File: src/rtl/efm_pkg.sv
// rtl/efm_pkg.sv - shared constants and width-mask helper for the EFM stage
package efm_pkg;

  localparam int EFM_LFSR_WIDTH = 16;
  localparam logic [EFM_LFSR_WIDTH-1:0] EFM_LFSR_TAPS = 16'hB400;

  // Mask of the n low bits, with n clamped to the accumulator width w.
  function automatic logic [31:0] f_efm_mask(input logic [31:0] n, input logic [31:0] w);
    logic [31:0] ne;
    ne = (n > w) ? w : n;
    if (ne >= 32'd32) return 32'hFFFF_FFFF;
    return (32'd1 << ne) - 32'd1;
  endfunction

endpackage

File: src/rtl/efm_lfsr.sv
// rtl/efm_lfsr.sv - 16-bit Galois LFSR used as the dither source
module efm_lfsr
  import efm_pkg::*;
#(
  parameter logic [EFM_LFSR_WIDTH-1:0] P_INIT = 16'hACE1
) (
  input  logic                      i_clk,
  input  logic                      i_rst,
  input  logic                      i_en,
  output logic [EFM_LFSR_WIDTH-1:0] o_state
);

  always_ff @(posedge i_clk) begin
    if (i_rst) begin
      o_state <= P_INIT;
    end else if (i_en) begin
      o_state <= (o_state >> 1) ^ (o_state[0] ? EFM_LFSR_TAPS : '0);
    end
  end

endmodule

File: src/rtl/efm_sel_pipe.sv
// rtl/efm_sel_pipe.sv - selectable-width error-feedback modulator stage
module efm_sel_pipe
  import efm_pkg::*;
#(
  parameter int                        P_DATA_WIDTH = 8,
  parameter int                        P_SEL_WIDTH  = 4,
  parameter logic [31:0]               P_RST_SEED   = '0,
  parameter logic [EFM_LFSR_WIDTH-1:0] P_LFSR_INIT  = 16'hACE1
) (
  input  logic                    i_clk,
  input  logic                    i_rst,
  input  logic [P_SEL_WIDTH-1:0]  i_mash_bit,
  input  logic [P_DATA_WIDTH-1:0] i_seed,
  input  logic                    i_seed_load,
  input  logic                    i_valid,
  input  logic [P_DATA_WIDTH-1:0] i_efm_data,
  input  logic                    i_quantize,
  input  logic                    i_dither_en,
  output logic                    o_valid,
  output logic [P_DATA_WIDTH-1:0] o_efm_data,
  output logic                    o_quantize,
  output logic                    o_cfg_err
);

  localparam int                    W        = P_DATA_WIDTH;
  localparam logic [31:0]           W_U      = 32'(P_DATA_WIDTH);
  localparam logic [P_SEL_WIDTH-1:0] W_SEL   = P_SEL_WIDTH'(P_DATA_WIDTH);
  localparam logic [W-1:0]          RST_SEED = P_RST_SEED[W-1:0];

  logic [W-1:0]              residue;
  logic [P_SEL_WIDTH-1:0]    r_mode;
  logic [EFM_LFSR_WIDTH-1:0] lfsr_state;
  logic                      cfg_over;
  logic [P_SEL_WIDTH-1:0]    ne;
  logic [31:0]               mask32;
  logic [W-1:0]              mask;
  logic [W-1:0]              a;
  logic [W-1:0]              prev;
  logic [W:0]                sum;
  logic [W:0]                sum_shift;
  logic                      carry;
  logic                      accept;
  logic                      unused_bits;

  assign accept    = i_valid & ~i_seed_load;
  assign cfg_over  = {{(32-P_SEL_WIDTH){1'b0}}, i_mash_bit} > W_U;
  assign ne        = cfg_over ? W_SEL : i_mash_bit;
  assign mask32    = f_efm_mask(32'(ne), W_U);
  assign mask      = mask32[W-1:0];
  assign a         = (i_efm_data ^ {{(W-1){1'b0}}, i_dither_en & lfsr_state[0]}) & mask;
  // A width change flushes the residue: the seed restarts accumulation.
  assign prev      = (ne != r_mode) ? (i_seed & mask) : residue;
  assign sum       = {1'b0, a} + {1'b0, prev} + {{W{1'b0}}, i_quantize};
  assign sum_shift = sum >> ne;
  assign carry     = sum_shift[0];
  assign unused_bits = ^{mask32, lfsr_state, sum_shift};

  efm_lfsr #(
    .P_INIT (P_LFSR_INIT)
  ) u_lfsr (
    .i_clk   (i_clk),
    .i_rst   (i_rst),
    .i_en    (accept),
    .o_state (lfsr_state)
  );

  always_ff @(posedge i_clk) begin
    if (i_rst) begin
      residue    <= RST_SEED;
      r_mode     <= W_SEL;
      o_valid    <= 1'b0;
      o_efm_data <= '0;
      o_quantize <= 1'b0;
      o_cfg_err  <= 1'b0;
    end else begin
      if (cfg_over) o_cfg_err <= 1'b1;
      if (i_seed_load) begin
        residue <= i_seed & mask;
        r_mode  <= ne;
        o_valid <= 1'b0;
      end else if (i_valid) begin
        o_valid <= 1'b1;
        r_mode  <= ne;
        if (ne == '0) begin
          o_efm_data <= '0;
          o_quantize <= i_quantize;
        end else begin
          residue    <= sum[W-1:0] & mask;
          o_efm_data <= sum[W-1:0] & mask;
          o_quantize <= carry;
        end
      end else begin
        o_valid <= 1'b0;
      end
    end
  end

endmodule

File: config.mk
export PLATFORM = asap7
export DESIGN_NAME = efm_sel_pipe
export DESIGN_NICKNAME = d
export VERILOG_FILES = /design/src/rtl/efm_pkg.sv /design/src/rtl/efm_lfsr.sv /design/src/rtl/efm_sel_pipe.sv
export SDC_FILE = /design/constraint.sdc
export NUM_CORES = 1
export LEC_CHECK = 0
export BUFFER_PORTS_ARGS = -buffer_cell BUFx2_ASAP7_75t_R
export CAP_MARGIN = 40
export CORE_MARGIN = 2.5
export CORE_UTILIZATION = 43
export CORNER = TC
export CTS_BUF_LIST = BUFx16f_ASAP7_75t_R
export CTS_CLUSTER_DIAMETER = 15
export DETAILED_ROUTE_END_ITERATION = 6
export PLACE_DENSITY = 0.71
export RECOVER_POWER = 50
export SLEW_MARGIN = 20
export SYNTH_ARGS = -nofsm -noshare
export SYNTH_HDL_FRONTEND = slang
export SYNTH_SLANG_ARGS = --single-unit
File: constraint.sdc
# times in ps, capacitances in fF
create_clock -name i_clk -period 1980 [get_ports i_clk]
set_clock_uncertainty 20 [all_clocks]
set_input_delay 396 -clock i_clk [delete_from_list [all_inputs] [get_ports i_clk]]
set_output_delay 396 -clock i_clk [all_outputs]
set_load 10 [all_outputs]
Word-level counts from Yosys, hierarchy flattened:

Cells that the tools add are included.

* add/subtract/negate cells: 3
* order comparisons: 3
* equal/unequal tests: 2
* shift operators: 2
* muxes and demuxes: 15
* bitwise logic cells: 8
* reductions and logical operators: 5

Operator list (count)
* 8-bit 2-to-1 mux: 7
* 8-bit AND: 3
* 16-bit 2-to-1 mux: 1
* 4-bit 2-to-1 mux: 4
* 15-bit by 16-bit bitwise XOR with 16-bit output: 1
* 8-bit by 8-bit adder with 9-bit output: 1
* 9-bit by 1-bit adder with 9-bit output: 1
* 9-bit by 4-bit >> shifter with 1-bit output: 1
* 4-bit greater-than comparator (second input constant): 2
* 1-bit by 4-bit << shifter with 8-bit output (first input constant): 1
* 8-bit by 1-bit subtractor with 8-bit output (second input constant): 1
* 8-bit by 1-bit bitwise XOR with 8-bit output: 1
* 4-bit by 6-bit greater-or-equal comparator with 1-bit output (second input constant): 1
* 4-bit logical NOT: 1
* 4-bit inequality test: 1
* 2-bit AND reduction: 2
* 1-bit 2-to-1 mux: 3
* 1-bit AND: 2
* 2-bit inequality test (second input constant): 1
* 2-bit nonzero test: 1
* 2-bit OR reduction: 1
* 1-bit inverter: 1

* register bits after elaboration: 39
* input port bits: 26
* logic and storage cells: 45

Logic depth before layout (Yosys ltp):

Gate-level depths: netlist of the first run.

* depth after elaboration: 15
* mapped depth: 22

By module:

From an unflattened synthesis of the first run, not the netlist that was laid out.

* cells, all modules: 340
* area total of the unflattened synthesis: 40.445 um^2

By module, submodules not included
* efm_sel_pipe: times used 1, cells an instance 260, area an instance 30.035 um^2, seq. area each 6.707 um^2
* efm_lfsr: times used 1, cells an instance 80, area an instance 10.410 um^2, seq. area each 4.666 um^2

Worst setup path after synthesis of the first run:

Ideal clock, no wire load.

* path type: input to register
* start point: input port i_mash_bit[2]
* end point: register o_quantize
* setup time: 17.5 ps
* data arrival time: 949.9 ps
* path slack: 992.6 ps
* cell stages on the path: 22
* buffers on the path: 2
* path through: BUFx6f XNOR2x1 OR3x1 AO33x2 BUFx2 AND3x1 INVx1 OA21x2 FAx1 NAND2x1 AND2x2 AO221x1 AO21x1 AO21x1 NOR2x1 OR2x2 MAJx2 FAx1 AO21x1 OR4x1 AOI21x1 OR3x1

* word-level cells in the longest chain between the ends: 13
* elaborated cells on any way between the ends: 18
* those cells by class: 3 x add/sub; 3 x order compare; 1 x eq/ne; 2 x shift; 6 x mux; 2 x bitwise; 1 x reduce/logical

Ends and longest elaborated chain
* from (decl): line efm_sel_pipe.sv:12 `input logic [P_SEL_WIDTH-1:0] i_mash_bit,`
* 4-bit greater-than comparator: line efm_sel_pipe.sv:46 `assign cfg_over = {{(32-P_SEL_WIDTH){1'b0}}, i_mash_bit} > W_U;`
* 4-bit 2-to-1 mux (*): line efm_sel_pipe.sv:47 `assign ne = cfg_over ? W_SEL : i_mash_bit;`
* 4-bit greater-than comparator: line efm_pkg.sv:10 `ne = (n > w) ? w : n;`
* 4-bit 2-to-1 mux: line efm_pkg.sv:10
* 1-bit by 4-bit << shifter with 8-bit output / 4-bit by 6-bit greater-or-equal comparator with 1-bit output (equally long branches): line efm_pkg.sv:12, efm_pkg.sv:11
* 8-bit by 1-bit subtractor with 8-bit output / 1-bit 2-to-1 mux (equally long branches): line efm_pkg.sv:12, efm_pkg.sv:11
* 8-bit 2-to-1 mux: line efm_pkg.sv:12 `return (32'd1 << ne) - 32'd1;`
* 8-bit AND: line efm_sel_pipe.sv:52 `assign prev = (ne != r_mode) ? (i_seed & mask) : residue;`
* 8-bit 2-to-1 mux: line efm_sel_pipe.sv:52
* 8-bit by 8-bit adder with 9-bit output: line efm_sel_pipe.sv:53 `assign sum = {1'b0, a} + {1'b0, prev} + {{W{1'b0}}, i_quantize};`
* 9-bit by 1-bit adder with 9-bit output: line efm_sel_pipe.sv:53
* 9-bit by 4-bit >> shifter with 1-bit output: line efm_sel_pipe.sv:54 `assign sum_shift = sum >> ne;`
* 1-bit 2-to-1 mux (*): line efm_sel_pipe.sv:84 `if (ne == '0) begin`
* to (signal assigned): line efm_sel_pipe.sv:86 `o_quantize <= i_quantize;`
* to (signal assigned): line efm_sel_pipe.sv:90 `o_quantize <= carry;`
* to (decl): line efm_sel_pipe.sv:21 `output logic o_quantize,`

Every way passes the cells marked *; elsewhere a longest branch is shown, timed or not.
A chain may end at the register's enable or synchronous reset.

Worst setup path in the final report of the first run:

* start point: input port i_mash_bit[3]
* end point: register o_quantize

Same word-level chain as after synthesis.

==> run summary, run 1 <==
The flow ran to the end, and the final reports show no timing, DRC or antenna violations. The slew at the pin with the worst max-slew slack is 128 ps. The main flop type after synthesis was DFFHQNx1.

The critical path start-end classification was in -> reg. The largest single stage delay on the critical path is 65 ps. Across the VDD grid, the largest voltage drop is 0.533 mV.

Summed over all cells, the static leakage comes to 37.3 nW. Buffers added to address setup during post-CTS repair amount to 0. The combinational family with the most area after synthesis was simple AND/OR/NAND/NOR gates. The level count of the clock H-tree was 2. The kind of path behind the tightest hold check was reg -> reg.

Final net count: 390. The synthesized netlist devotes 7.05% of its cell area to XOR and XNOR gates. Routed signal wires occupy layers up through M5. Pin placement for this block handled 37 I/O pins.

The relative slew slack came out at 60.0%. Before antenna repair, the detailed router went through 4 iterations. At the worst endpoint, the arrival time is 1038 ps. Setup total negative slack on the finished layout was measured at 0 ps. The synthesized netlist devotes 26.6% of its cell area to simple gates. The first global-routing pass estimated 1.31 mm of wire. The top cell types in the final layout, fill and taps aside, are 47 x INVx1, 39 x DFFHQNx1, 37 x BUFx2. The tools report the number of placement rows as 34. The root buffer cell was BUFx16f. In the routed layout, each cell is associated on average with a via count of 6.67. STA classifies the critical path endpoint as a register. No sink is reached through more buffers than the 2 on the longest clock path.

The congestion estimate from routability-driven global placement came to 0.572. The number of max-capacitance violations reported is 0, and the total overflow reported by the global router is 0. After synthesis, the mean cell area works out to 0.118 um^2. Measured along the x axis, the die boundary spans 14.5 um. At the end of the flow the core is filled with cells to 51.4%.

The clock period could shrink to 1031 ps. The synthesized netlist devotes 26.1% of its cell area to compound gates. Measured along the y axis, the die boundary spans 14.5 um. Synthesis produced a netlist with a net count of 361. The cell area after placement is 42.3 um^2, and the areal power density over the cells is 1780 nW/um^2. In the detailed route, the total length drawn on M3 is 388 um. Setup repair after global routing left no endpoint under its margin. The logs give 28 for the largest net degree at the start of global routing and 39 for the number of sinks handled by clock tree synthesis. Summing all multi-input logic gate instances after layout gives 24.3 um^2. For this block, the routed nets add up to 838 um of wire.

After legalization and detailed placement, the total HPWL measured 621 um. The tools report the global router's overall resource usage as 4.73%. The count of nets left with antenna violations once routing finished came out at 0.

The sum of M4 wire segment lengths after detailed routing is 94 um. The tools report the number of slew-limit violations in the final report as 0. The share of synthesized cell area in full adder, half adder and majority cells was 2.24%. Once the floorplan was initialized, standard cells occupied 45.1% of the core.

TritonCTS built the clock tree. The commonest non-fill, non-tap cell in the layout is INVx1. The number of synthesis warnings came out at 1. Counting the fill cells in the layout gives 479.

The slowest stage of the critical path is the FAx1 cell. Dominant cell type by count on the critical path: AO21x1. The antenna diode count is 0.

Clock transition at the registers of the reported paths: 11 ps. The detailed router placed 2,867 vias in this run. The clock latency on the worst-skew pair is 41 ps, and the number of setup violations in the final report is 0. Counting every instance in the synthesized netlist gives 332. TritonCTS created 5 clock buffers. Timing would allow up to 970 MHz.

The detailed-route DRC error count was 0; the area used by sequential logic in the layout was 11.4 um^2. Port buffering added 36 buffers. The logs give 0 for the number of gates given a new drive strength after cts and 2,684 for the via count of the first global-routing pass. The worst setup path is launched from a primary input. Counting flops with an async set or reset pin after synthesis yields a share of 0%. The floorplan step defined a core boundary enclosing 86.8 um^2.

The final non-filler cell area is 44.6 um^2. The tools report the number of buffers inserted by hold repair at cts as 0. The critical path goes through BUFx2 -> INVx1 -> OR3x1 -> AO33x2 -> AND3x1 -> INVx1 -> OA21x2 -> FAx1 -> NAND2x1 -> AND3x1 -> AO221x1 -> AO21x1 -> AO21x1 -> NOR2x1 -> OR2x2 -> MAJx2 -> FAx1 -> AO21x1 -> OR4x1 -> AOI21x1 -> OR3x1. Of the available clock period, the critical path in the final layout requires 52.1%. Post-synthesis sequential element count: 39. Dividing the detail-routed wire length by the instance count gives 1.95 um. For the synthesized cell area, the log shows 39.1 um^2. Of all nets on the critical path, the largest fanout is 24. Relative to the synthesized area, the layout overhead comes to 14.0%. The sequential element share of the synthesized area was 29.1%. The detailed router put a total of 326 um of wire on M2.

In the final layout, the share of cells above drive strength 1 is 35.6%. The logs give 1988 ps for the critical path data required time and 211 um^2 for the die area. The netlist uses 36 different library cells.

The final count of hold timing violations is 0. In this run, the number of DRC markers left after iteration 0 of detailed routing was 78.
[state kept, by name, summed over array words and instances (netlist names)]
| signal | flops |
|---|---|
| o_cfg_err | 1 |
| o_efm_data | 8 |
| o_quantize | 1 |
| o_valid | 1 |
| r_mode | 4 |
| residue | 8 |
| u_lfsr.o_state | 16 |
[metal layers]
layer	vias to the layer above	track usage (%)
M7	-	0
M6	0	0
M5	0	1.52
M4	23	2.10
M3	152	8.93
M2	1517	10.5
M1	1175	-
[critical path: cells and delay by family]
family	cells	cell delay, ps
AOI/OAI and AO/OA	7	204
adders and majority gates	3	117
buffers and inverters	3	103
and+or+nand+nor	8	209
[final cells by class]
| class | instances | share of cell area, % |
|---|---|---|
| Multi-Input combinational cell | 230 | 54.4 |
| Inverter | 47 | 4.68 |
| Clock buffer | 6 | 4.32 |
| Clock inverter | 2 | 0.229 |
| Sequential cell | 39 | 25.5 |
| Timing Repair Buffer | 38 | 6.38 |
| Tap cell | 68 | 4.45 |
[cell usage after synthesis, drive strengths merged, types with 2 or more instances]
library cell  instances  area, um^2
AO22                  2       0.262
NOR2                 11       0.962
AOI21                 7       0.816
MAJ                   2       0.262
AND3                 14        1.22
XNOR2                11        1.79
OR2                   8       0.700
BUF                  16        1.37
OAI21                 4       0.467
AND2                 22        1.92
AO21                 32        2.80
NAND2                32        2.80
AND4                  3       0.306
OA211                13        1.52
INV                  47        2.08
AOI211                2       0.350
OR4                   6       0.612
OA21                 17        1.74
AO32                  7       0.816
XOR2                  6       0.962
DFFHQN               39        11.4
FA                    3       0.612
OA31                  4       0.875
OR3                  17        1.49
[cells by family after synthesis]
| kind of cell | after synthesis |
|---|---|
| compound gates | 92 |
| xor+xnor | 17 |
| fa+ha+maj | 5 |
| buf+inv | 63 |
| flops | 39 |
| simple gates | 116 |
[per-stage QoR]
step / total power, W / hold slack [ps] / std cells / worst slack [ps]
2_1_floorplan: 0.0000455 / 31.9 / 332 / 993
3_3_place_gp: 0.0000483 / 33.6 / 420 / 927
3_5_place_dp: 0.0000483 / 34.8 / 420 / 917
4_1_cts: 0.0000794 / 35.1 / 428 / 960
5_1_grt: 0.0000813 / 36.2 / 430 / 931
6_report: 0.0000792 / 35.2 / 430 / 949
[power by group]
group	internal (W)	switching, W
clock	0.0000211	0.0000101
sequential	0.0000256	0.00000101
combinational	0.00000986	0.0000115
[final timing paths]
kind	to	depth (start not counted)	slack [ps]	start
worst max-delay path	o_quantize$_SDFFE_PP0P_	21	949	i_mash_bit[3]
worst min-delay path	o_cfg_err$_SDFFE_PP0N_	1	35	o_cfg_err$_SDFFE_PP0N_
worst max register to register	o_quantize$_SDFFE_PP0P_	20	1314	r_mode[2]$_SDFFE_PP0P_
worst min register to register	o_cfg_err$_SDFFE_PP0N_	1	35	o_cfg_err$_SDFFE_PP0N_
Note: power is estimated with default switching activity, not from simulation.
==> run 2: changes to the inputs <==
- ABC_AREA: unset -> 1
- PLACE_DENSITY: 0.71 -> 0.7
- clock period: 1980 -> 1040 ps (I/O delays scaled with it)
==> run 2 against run 1 <==
Combinational power rose to 2.5 times the previous value. Sequential share of layout area down 1.7 points. Hold slack worse by 5.5 ps. First-iteration DRC count down 36%. Die area up 5.8%. Synthesized area up 9.0%. Setup slack worse by 730 ps. Largest power group is now combinational logic. Highest routed layer unchanged.
==> run summary, run 2 <==
The maximum vdd ir drop came out at 1.17 mV (+120%). The kind of path behind the tightest hold check was reg -> reg. The data arrival time of the critical path came out at 829 ps (-209 ps).

The number of I/O pins is 37 (unchanged). The flip-flop count of the largest register after layout works out to 16 (unchanged). The number of slew-limit violations in the final report was 0 (unchanged); the final count of hold timing violations was 0 (unchanged). Die area: 224 um^2 (+5.8%). The kind of capture point of the worst setup path is a register.

For the number of synthesis warnings, the log shows 1 (unchanged). The synthesized cell area was 42.6 um^2 (+9.0%); the count of input and output buffers was 36 (unchanged). The number of vias per cell after detailed routing is 6.65 (-0.25%).

The average detailed-routed wire length per instance is 1.93 um (-0.89%), and the initial DRC count is 50 (-36%). After synthesis, the most frequently instantiated cells are 62 x INVx1, 43 x AOI21x1, 39 x DFFHQNx1. For the remaining number of nets flagged by the antenna check after routing, the log shows 0 (unchanged). The achievable frequency came out at 1220 MHz.

Subtracting the final worst setup slack from the clock period gives 822 ps. The run gives 0 (unchanged) as the detailed-route DRC error count. In the post-synthesis netlist, the cell with the most instances is INVx1.

The run gives 0 (unchanged) as the number of buffers inserted by hold repair at cts. The worst register-to-register path begins at r_mode[3]$_SDFFE_PP1P_. The endpoint of the worst-slack reg-to-reg timing path is residue[7]$_SDFFE_PP0P_. Register with the highest flop count: u_lfsr.o_state. The sequential element share of the synthesized area is 26.7% (-2.4 points). The signal on the critical path passes through BUFx2 -> INVx1 -> AO21x1 -> AOI21x1 -> NAND2x1 -> NOR2x1 -> AO21x1 -> FAx1 -> INVx1 -> AND2x2 -> NOR2x1 -> AOI21x1 -> OAI21x1 -> AO221x1 -> OA21x2 -> FAx1 -> NOR2x1 -> OR3x1 -> AND3x1 -> OA21x2. In this design, the critical path's most frequently occurring cell is NOR2x1. The depth of the worst register-to-register path is 19 (-5.0%).

The share of the clock period used by the worst path was 79.0%. The tools report the register-to-register path setup slack as 424 ps (-890 ps). The antenna diode count was 0 (unchanged); the clock latency on the worst-skew pair was 41 ps (about the same). The share of async-settable or async-resettable flops after synthesis was 0% (unchanged). The number of gates given a new drive strength after cts is 0 (unchanged), and the sum of M4 wire segment lengths after detailed routing is 85 um (-9.6%). The run gives 2 (-2) as the first-pass detailed-route iteration total. The slew at the pin with the worst max-slew slack was 207 ps (+78.7 ps); the count of filler cells inserted in the layout was 527 (+10%). The worst hold path cell count was 1 (unchanged).

The run gives 5 (unchanged) as the total CTS buffers. The largest registers in the layout are u_lfsr.o_state (16), o_efm_data (8), residue (8). The final cell count without fillers was 467 (+8.6%); the post-synthesis sequential element count was 39 (unchanged). The run gives 0 (unchanged) as the number of setup violations in the final report. For hold timing, the worst endpoint is u_lfsr.o_state[5]$_SDFFE_PP1P_. The share of total power consumed by net switching is 34.7% (+6.1 points). For the M2 layer wirelength in the final routing, the log shows 351 um (+7.7%).

The net load switching power came out at 0.0000548 W (+140%). The run gives 36.7 nW (-1.8%) as the static power due to leakage. The largest incremental delay on the critical path is 73 ps (+8 ps), and the first-pass GRT wire length is 1.48 mm (+13%).

The root buffer cell is BUFx16f. The run gives 39 (unchanged) as the number of sinks handled by clock tree synthesis. Commonest non-fill, non-tap cell in the layout: INVx1. The weighted congestion at the end of routability-driven global placement is 0.587 (+2.7%), and the fraction of final layout cells with drive strength greater than 1 is 26.3% (-9.3 points). The tools report the global router's overall resource usage as 4.97% (+0.24 points). The M3 wire length is 424 um (+9.3%), and the number of placement rows is 36 (+5.9%). Internal portion of total power: 0.000103 W (+83%).

The worst setup path is of the in -> reg kind. The number of unique standard cell types used by synthesis is 30 (-17%). The slowest cell on the critical path was INVx1. The run gives 96.1 um^2 (+11%) as the area of the core.

Yosys attributes the largest share of cell area to DFFHQNx1 27%, AOI21x1 12%, OA21x2 7.2%. The tools report the number of max-capacitance violations reported as 0 (unchanged). For the sum of negative setup slack, the log shows 0 ps (unchanged).

The run gives 459 (+9.3%) as the cell count after placement. The largest net degree at the start of global routing was 29 (+3.6%); the clock transition at the registers of the reported paths was 11 ps (about the same). Total setup buffers inserted after CTS: 0 (unchanged). The power share of the combinational group is 34.1% (+7.1 points), and the net count after synthesis is 393 (+8.9%). The fraction of power consumed by the clock network was 33.5% (-5.8 points). The flow ran to the end, and the final reports show no timing, DRC or antenna violations. The startpoint identified for the worst hold timing path is u_lfsr.o_state[6]$_SDFFE_PP1P_. Post-synthesis average cell area: 0.117 um^2 (-0.59%).

Post-detailed-routing wire length: 902 um (+7.6%). The die extent in y is 15.0 um (+2.9%), and the relative slew slack is 35.4% (-25 points). The share of the synthesized area in the top cell type works out to 26.7% (-2.4 points).

The top cell types in the final layout, fill and taps aside, are 64 x INVx1, 43 x AOI21x1, 39 x DFFHQNx1. Largest driver fanout on the critical path: 12 (-50%). The level count of the clock H-tree came out at 2 (unchanged). For the sequential group share of total power, the log shows 32.4% (-1.2 points). Relative to the synthesized area, the layout overhead comes to 12.1%. The buffer depth of the longest clock path came out at 2 (unchanged). Setup repair after global routing left no endpoint under its margin.

The run gives 1047 ps (-940 ps) as the critical path data required time. The number of vias in the routed layout is 3,106 (+8.3%), and the via count of the first global-routing pass is 2,970 (+11%). TritonCTS built the clock tree.

STA classifies the critical path startpoint as a primary input. The areal power density over the cells was 3310 nW/um^2 (+86%). The die boundary width was 15.0 um (+2.9%). The main flop type after synthesis was DFFHQNx1. The total overflow reported by the global router is 0 (unchanged), and the initial cell density of the core is 44.4% (-0.71 points).

The final net count is 423 (+8.5%). The cell count after synthesis came out at 364 (+9.6%). The cell accounting for the most synthesized area was DFFHQNx1. The logs give 0.000158 W (+100%) for the total power and 723 um (+16%) for the estimated wirelength of the detail-placed design.
==> run 2: changes by cell type after synthesis, moves of 12 or more <==
| cell | delta |
|---|---|
| AND2x2 | -14 |
| OA21x2 | +13 |
| NOR2x1 | +17 |
| OR3x1 | -12 |
| INVx1 | +16 |
| AOI21x1 | +36 |
| OAI21x1 | +22 |
| NAND3x1 | +13 |
==> run 2: worst max-delay path by stage <==
stage,startpoint,to,slack [ps],cells after the start
2_1_floorplan,i_mash_bit[1],residue[7]$_SDFFE_PP0P_,313,21
3_3_place_gp,i_mash_bit[3],residue[7]$_SDFFE_PP0P_,233,20
3_5_place_dp,i_mash_bit[3],residue[7]$_SDFFE_PP0P_,223,20
4_1_cts,i_mash_bit[3],residue[7]$_SDFFE_PP0P_,266,20
5_1_grt,i_mash_bit[3],residue[7]$_SDFFE_PP0P_,195,20
6_report,i_mash_bit[3],residue[7]$_SDFFE_PP0P_,218,20
==> run 2: kinds of logic (layout without fill, tap and decap cells) <==
logic type | count (synthesis) | in the layout | synth area share, %
compound gates | 139 | 139 | 35.4
xor+xnor | 9 | 9 | 3.42
fa+ha+maj | 3 | 3 | 1.44
buf+inv | 80 | 111 | 10.2
flops | 39 | 39 | 26.7
simple gates | 94 | 94 | 22.8
==> run 2: power groups by stage <==
stage          sequential, W  clock [W]  combinational (W)
3_3_place_gp       0.0000522          0          0.0000534
6_report           0.0000512  0.0000530          0.0000539
5_1_grt            0.0000513  0.0000552          0.0000565
3_5_place_dp       0.0000522          0          0.0000538
4_1_cts            0.0000512  0.0000534          0.0000540
2_1_floorplan      0.0000519          0          0.0000475
==> run 2: per-stage QoR <==
stage	area [um^2]	worst slack (ps)	hold WS [ps]	utilization, %
after global placement	46.0	233	31.3	47.9
after global routing	47.8	195	32.3	49.7
final	47.8	218	29.7	49.7
after CTS	47.8	266	30.1	49.8
after detailed placement	46.0	223	31.3	47.9
after floorplan	42.6	313	29.3	-
==> run 2: per-layer routing <==
metal / part of all wire [%] / global-route usage [%]
M7: 0 / 0
M6: 0 / 0
M5: 4.5 / 1.66
M4: 9.4 / 1.72
M3: 47 / 9.60
M2: 39 / 11.2
==> run 2: worst max-delay path, delay by kind of cell <==
kind | cells | cell delay [ps]
compound gates | 8 | 214
fa+ha+maj | 2 | 82
buf+inv | 3 | 132
simple gates | 7 | 184
==> run 2: cell type report <==
cell class	instances	area [um^2]	share of cell area (%)
Sequential cell	39	11.4	23.8
Clock buffer	5	1.60	3.36
Tap cell	72	2.10	4.39
Timing Repair Buffer	37	2.70	5.65
Multi-Input combinational cell	245	26.9	56.2
Inverter	66	2.93	6.13
Clock inverter	3	0.204	0.427
==> run 3: changes to the inputs <==
- ABC_AREA: 1 -> 0
- PLACE_DENSITY: 0.7 -> 0.71
- clock period: 1040 -> 810 ps (I/O delays scaled with it)
==> run 3 against run 2 <==
Via count shrank 4.2%. Flip-flop and latch count is the same. Die area shrank 5.5%. Non-clock buffer count grew 4. Clock-buffer cell count is the same. Clock power grew 31%. Largest power group is now the clock network. Register-to-register slack lost 260 ps. Final cell count shrank 7.3%.
==> run summary, run 3 (synthesis gave the netlist of run 1 again) <==
The run finished with clean final reports. The commonest non-fill, non-tap cell in the layout is INVx1. The combined buffer and inverter count along the critical path was 3 (unchanged); the die area was 211 um^2 (-5.5%). For the maximum vdd ir drop, the log shows 1.31 mV (+11%).

For the final count of hold timing violations, the log shows 0 (unchanged). The run gives 633 um (-12%) as the estimated wirelength of the detail-placed design. The number of setup violations in the final report came out at 0 (unchanged). The run gives 0 (unchanged) as the detailed-route DRC error count. The number of placement rows is 34 (-5.6%), and the final non-filler cell area is 44.7 um^2 (-6.5%). Register with the highest flop count: u_lfsr.o_state. For the M2 layer wirelength in the final routing, the log shows 338 um (-3.7%). Critical path start-end classification: in -> reg. The largest registers in the layout are u_lfsr.o_state (16), o_efm_data (8), residue (8). The signed area change from the synthesized netlist to the final layout is 14.3%. The depth of the worst register-to-register path is 19 (unchanged), and the total overflow reported by the global router is 0 (unchanged).

The run gives 0 (unchanged) as the total setup buffers inserted after CTS. The path with the worst hold slack has its endpoint at o_cfg_err$_SDFFE_PP0N_. The data arrival time of the critical path was 741 ps (-88 ps). The relative slew slack was 58.8% (+23 points); the die extent in y was 14.5 um (-2.8%). The level count of the clock H-tree is 2 (unchanged). TritonCTS built the clock tree.

The average detailed-routed wire length per instance came out at 1.94 um (+0.68%). In this run the critical register-to-register path is captured at o_quantize$_SDFFE_PP0P_. The startpoint identified for the worst hold timing path is o_cfg_err$_SDFFE_PP0N_. The utilization after layout is 51.5% (+1.8 points).

Subtracting the final worst setup slack from the clock period gives 733 ps. In this run the critical register-to-register path is launched from r_mode[2]$_SDFFE_PP0P_. The cell area after placement came out at 42.6 um^2 (-7.4%).

The global router's overall resource usage is 4.76% (-0.21 points). Walking the worst path, the cells encountered are BUFx2 -> INVx3 -> OR5x1 -> AO33x2 -> BUFx3 -> OA21x2 -> FAx1 -> NAND2x1 -> AND3x1 -> AO221x1 -> AO21x1 -> AO21x1 -> NOR2x1 -> OR2x2 -> MAJx2 -> FAx1 -> AO21x1 -> OR4x1 -> AOI21x1 -> OR3x1. The run gives 2,976 (-4.2%) as the number of vias in the routed layout.

The run gives 76.7 ps (-141 ps) as the final worst slack. The die boundary width is 14.5 um (-2.8%). The run gives 45.1% (+0.71 points) as the initial cell density of the core.

The areal power density over the cells is 4190 nW/um^2 (+27%). Largest net degree at the start of global routing: 28 (-3.4%). The slew at the pin with the worst max-slew slack is 132 ps (-74.8 ps), and the total power is 0.000187 W (+18%).

In the layout the commonest cells are 46 x INVx1, 39 x DFFHQNx1, 38 x BUFx2. The register-to-register path setup slack is 166 ps (-257 ps). The post-detailed-routing wire length was 842 um (-6.7%). The run gives 0 (unchanged) as the number of slew-limit violations in the final report. The slowest stage of the critical path is the FAx1 cell. The number of buffers inserted by hold repair at cts was 0 (unchanged); the clock latency on the worst-skew pair was 40 ps (about the same). The cell family contributing the most delay on the critical path is compound AO/OA/AOI/OAI gates.

Setup repair after global routing left no endpoint under its margin. The number of gates given a new drive strength after cts is 0 (unchanged). The sum of M4 wire segment lengths after detailed routing is 98 um (+15%). The fraction of final layout cells with drive strength greater than 1 was 36.4% (+10 points). The final critical path takes up 90.5% of the cycle. For this run, the top clock speed supported by timing is 1360 MHz. The via count of the first global-routing pass came out at 2,704 (-9.0%).

The cell that appears most often on the critical path is AO21x1. The setup slack after placement was 39.7 ps (-183 ps); the remaining number of nets flagged by the antenna check after routing was 0 (unchanged). The M3 wire length was 383 um (-9.7%).

The kind of capture point of the worst setup path was a register. Number of vias per cell after detailed routing: 6.87 (+3.3%). The critical path data required time was 817 ps (-230 ps). The flip-flop count of the largest register after layout came out at 16 (unchanged). Largest incremental delay on the critical path: 65 ps (-8 ps). The root buffer cell was BUFx16f. The area of the core is 86.8 um^2 (-9.7%). For the first-pass GRT wire length, the log shows 1.34 mm (-9.4%). STA classifies the critical path startpoint as a primary input.

The worst hold path cell count is 1 (unchanged). Antenna diode count: 0 (unchanged). Weighted congestion at the end of routability-driven global placement: 0.577 (-1.9%). The run gives 4 (+2) as the first-pass detailed-route iteration total. Total CTS buffers: 5 (unchanged). The count of input and output buffers is 36 (unchanged).

The clock transition at the registers of the reported paths was 11 ps (about the same); the final net count was 393 (-7.1%). The logs give 37 (unchanged) for the number of I/O pins and 0 (unchanged) for the number of max-capacitance violations reported. Largest driver fanout on the critical path: 15 (+3).

Buffer depth of the longest clock path: 2 (unchanged). The initial DRC count came out at 75 (+50%). For the sum of negative setup slack, the log shows 0 ps (unchanged). Static power due to leakage: 37.5 nW (+2.1%).

In this run the worst hold path is classified as reg -> reg. The number of sinks handled by clock tree synthesis was 39 (unchanged).
## run 3: cell types whose count changed in the layout (fill, tap and decap cells not counted), moves of 13 or more
cell / delta
AND2x2: +14
AOI21x1: -36
INVx1: -18
NAND3x1: -13
NOR2x1: -17
OA21x2: -13
OAI21x1: -22
## run 3: per-layer routing
layer  GRT usage, %  part of all wire, %  vias up
M7                0                    0        -
M6                0                    0        0
M5             1.29                  2.5        0
M4             2.01                   12       18
M3             8.86                   45      172
M2             11.0                   40     1604
M1                -                    -     1182
## run 3: metrics by stage
stage,cells,hold WS (ps)
floorplan,332,31.9
global placement,423,33.5
detailed placement,423,34.9
CTS,431,35.6
global route,433,37.0
finish,433,35.3
## run 3: final cells by class
class | count | area, um^2
clock buffers | 5 | 1.60
clock inverters | 3 | 0.233
fillers | 461 | 42.1
inverters | 47 | 2.08
multi-input cells | 230 | 24.3
flip-flops and latches | 39 | 11.4
well taps | 68 | 1.98
repair buffers | 41 | 3.15
## run 3: worst reg2reg max path: cells and delay by family (launching register included)
kind	cells	stage delay, ps
AOI/OAI and AO/OA	7	208
xor gates and xnor gates	1	34
adders and majority gates	3	119
buffers and inverters	1	30
DFF	1	67
and+or+nand+nor	7	155
## run 3: where the power goes
| part | total [W] | internal (W) | switching, W |
|---|---|---|---|
| Clock | 0.0000694 | 0.0000442 | 0.0000252 |
| Sequential | 0.0000651 | 0.0000626 | 0.00000250 |
| Combinational | 0.0000527 | 0.0000245 | 0.0000282 |
| Total | 0.000187 | 0.000131 | 0.0000559 |
## run 3: worst max path at each step
stage	start	endpoint	slack, ps	depth (start not counted)
after global routing	i_mash_bit[2]	o_quantize$_SDFFE_PP0P_	60	20
final	i_mash_bit[2]	o_quantize$_SDFFE_PP0P_	77	20
after CTS	i_mash_bit[3]	o_quantize$_SDFFE_PP0P_	86	20
after detailed placement	i_mash_bit[3]	o_quantize$_SDFFE_PP0P_	40	20
after floorplan	i_mash_bit[2]	o_quantize$_SDFFE_PP0P_	57	22
after global placement	i_mash_bit[2]	o_quantize$_SDFFE_PP0P_	49	20
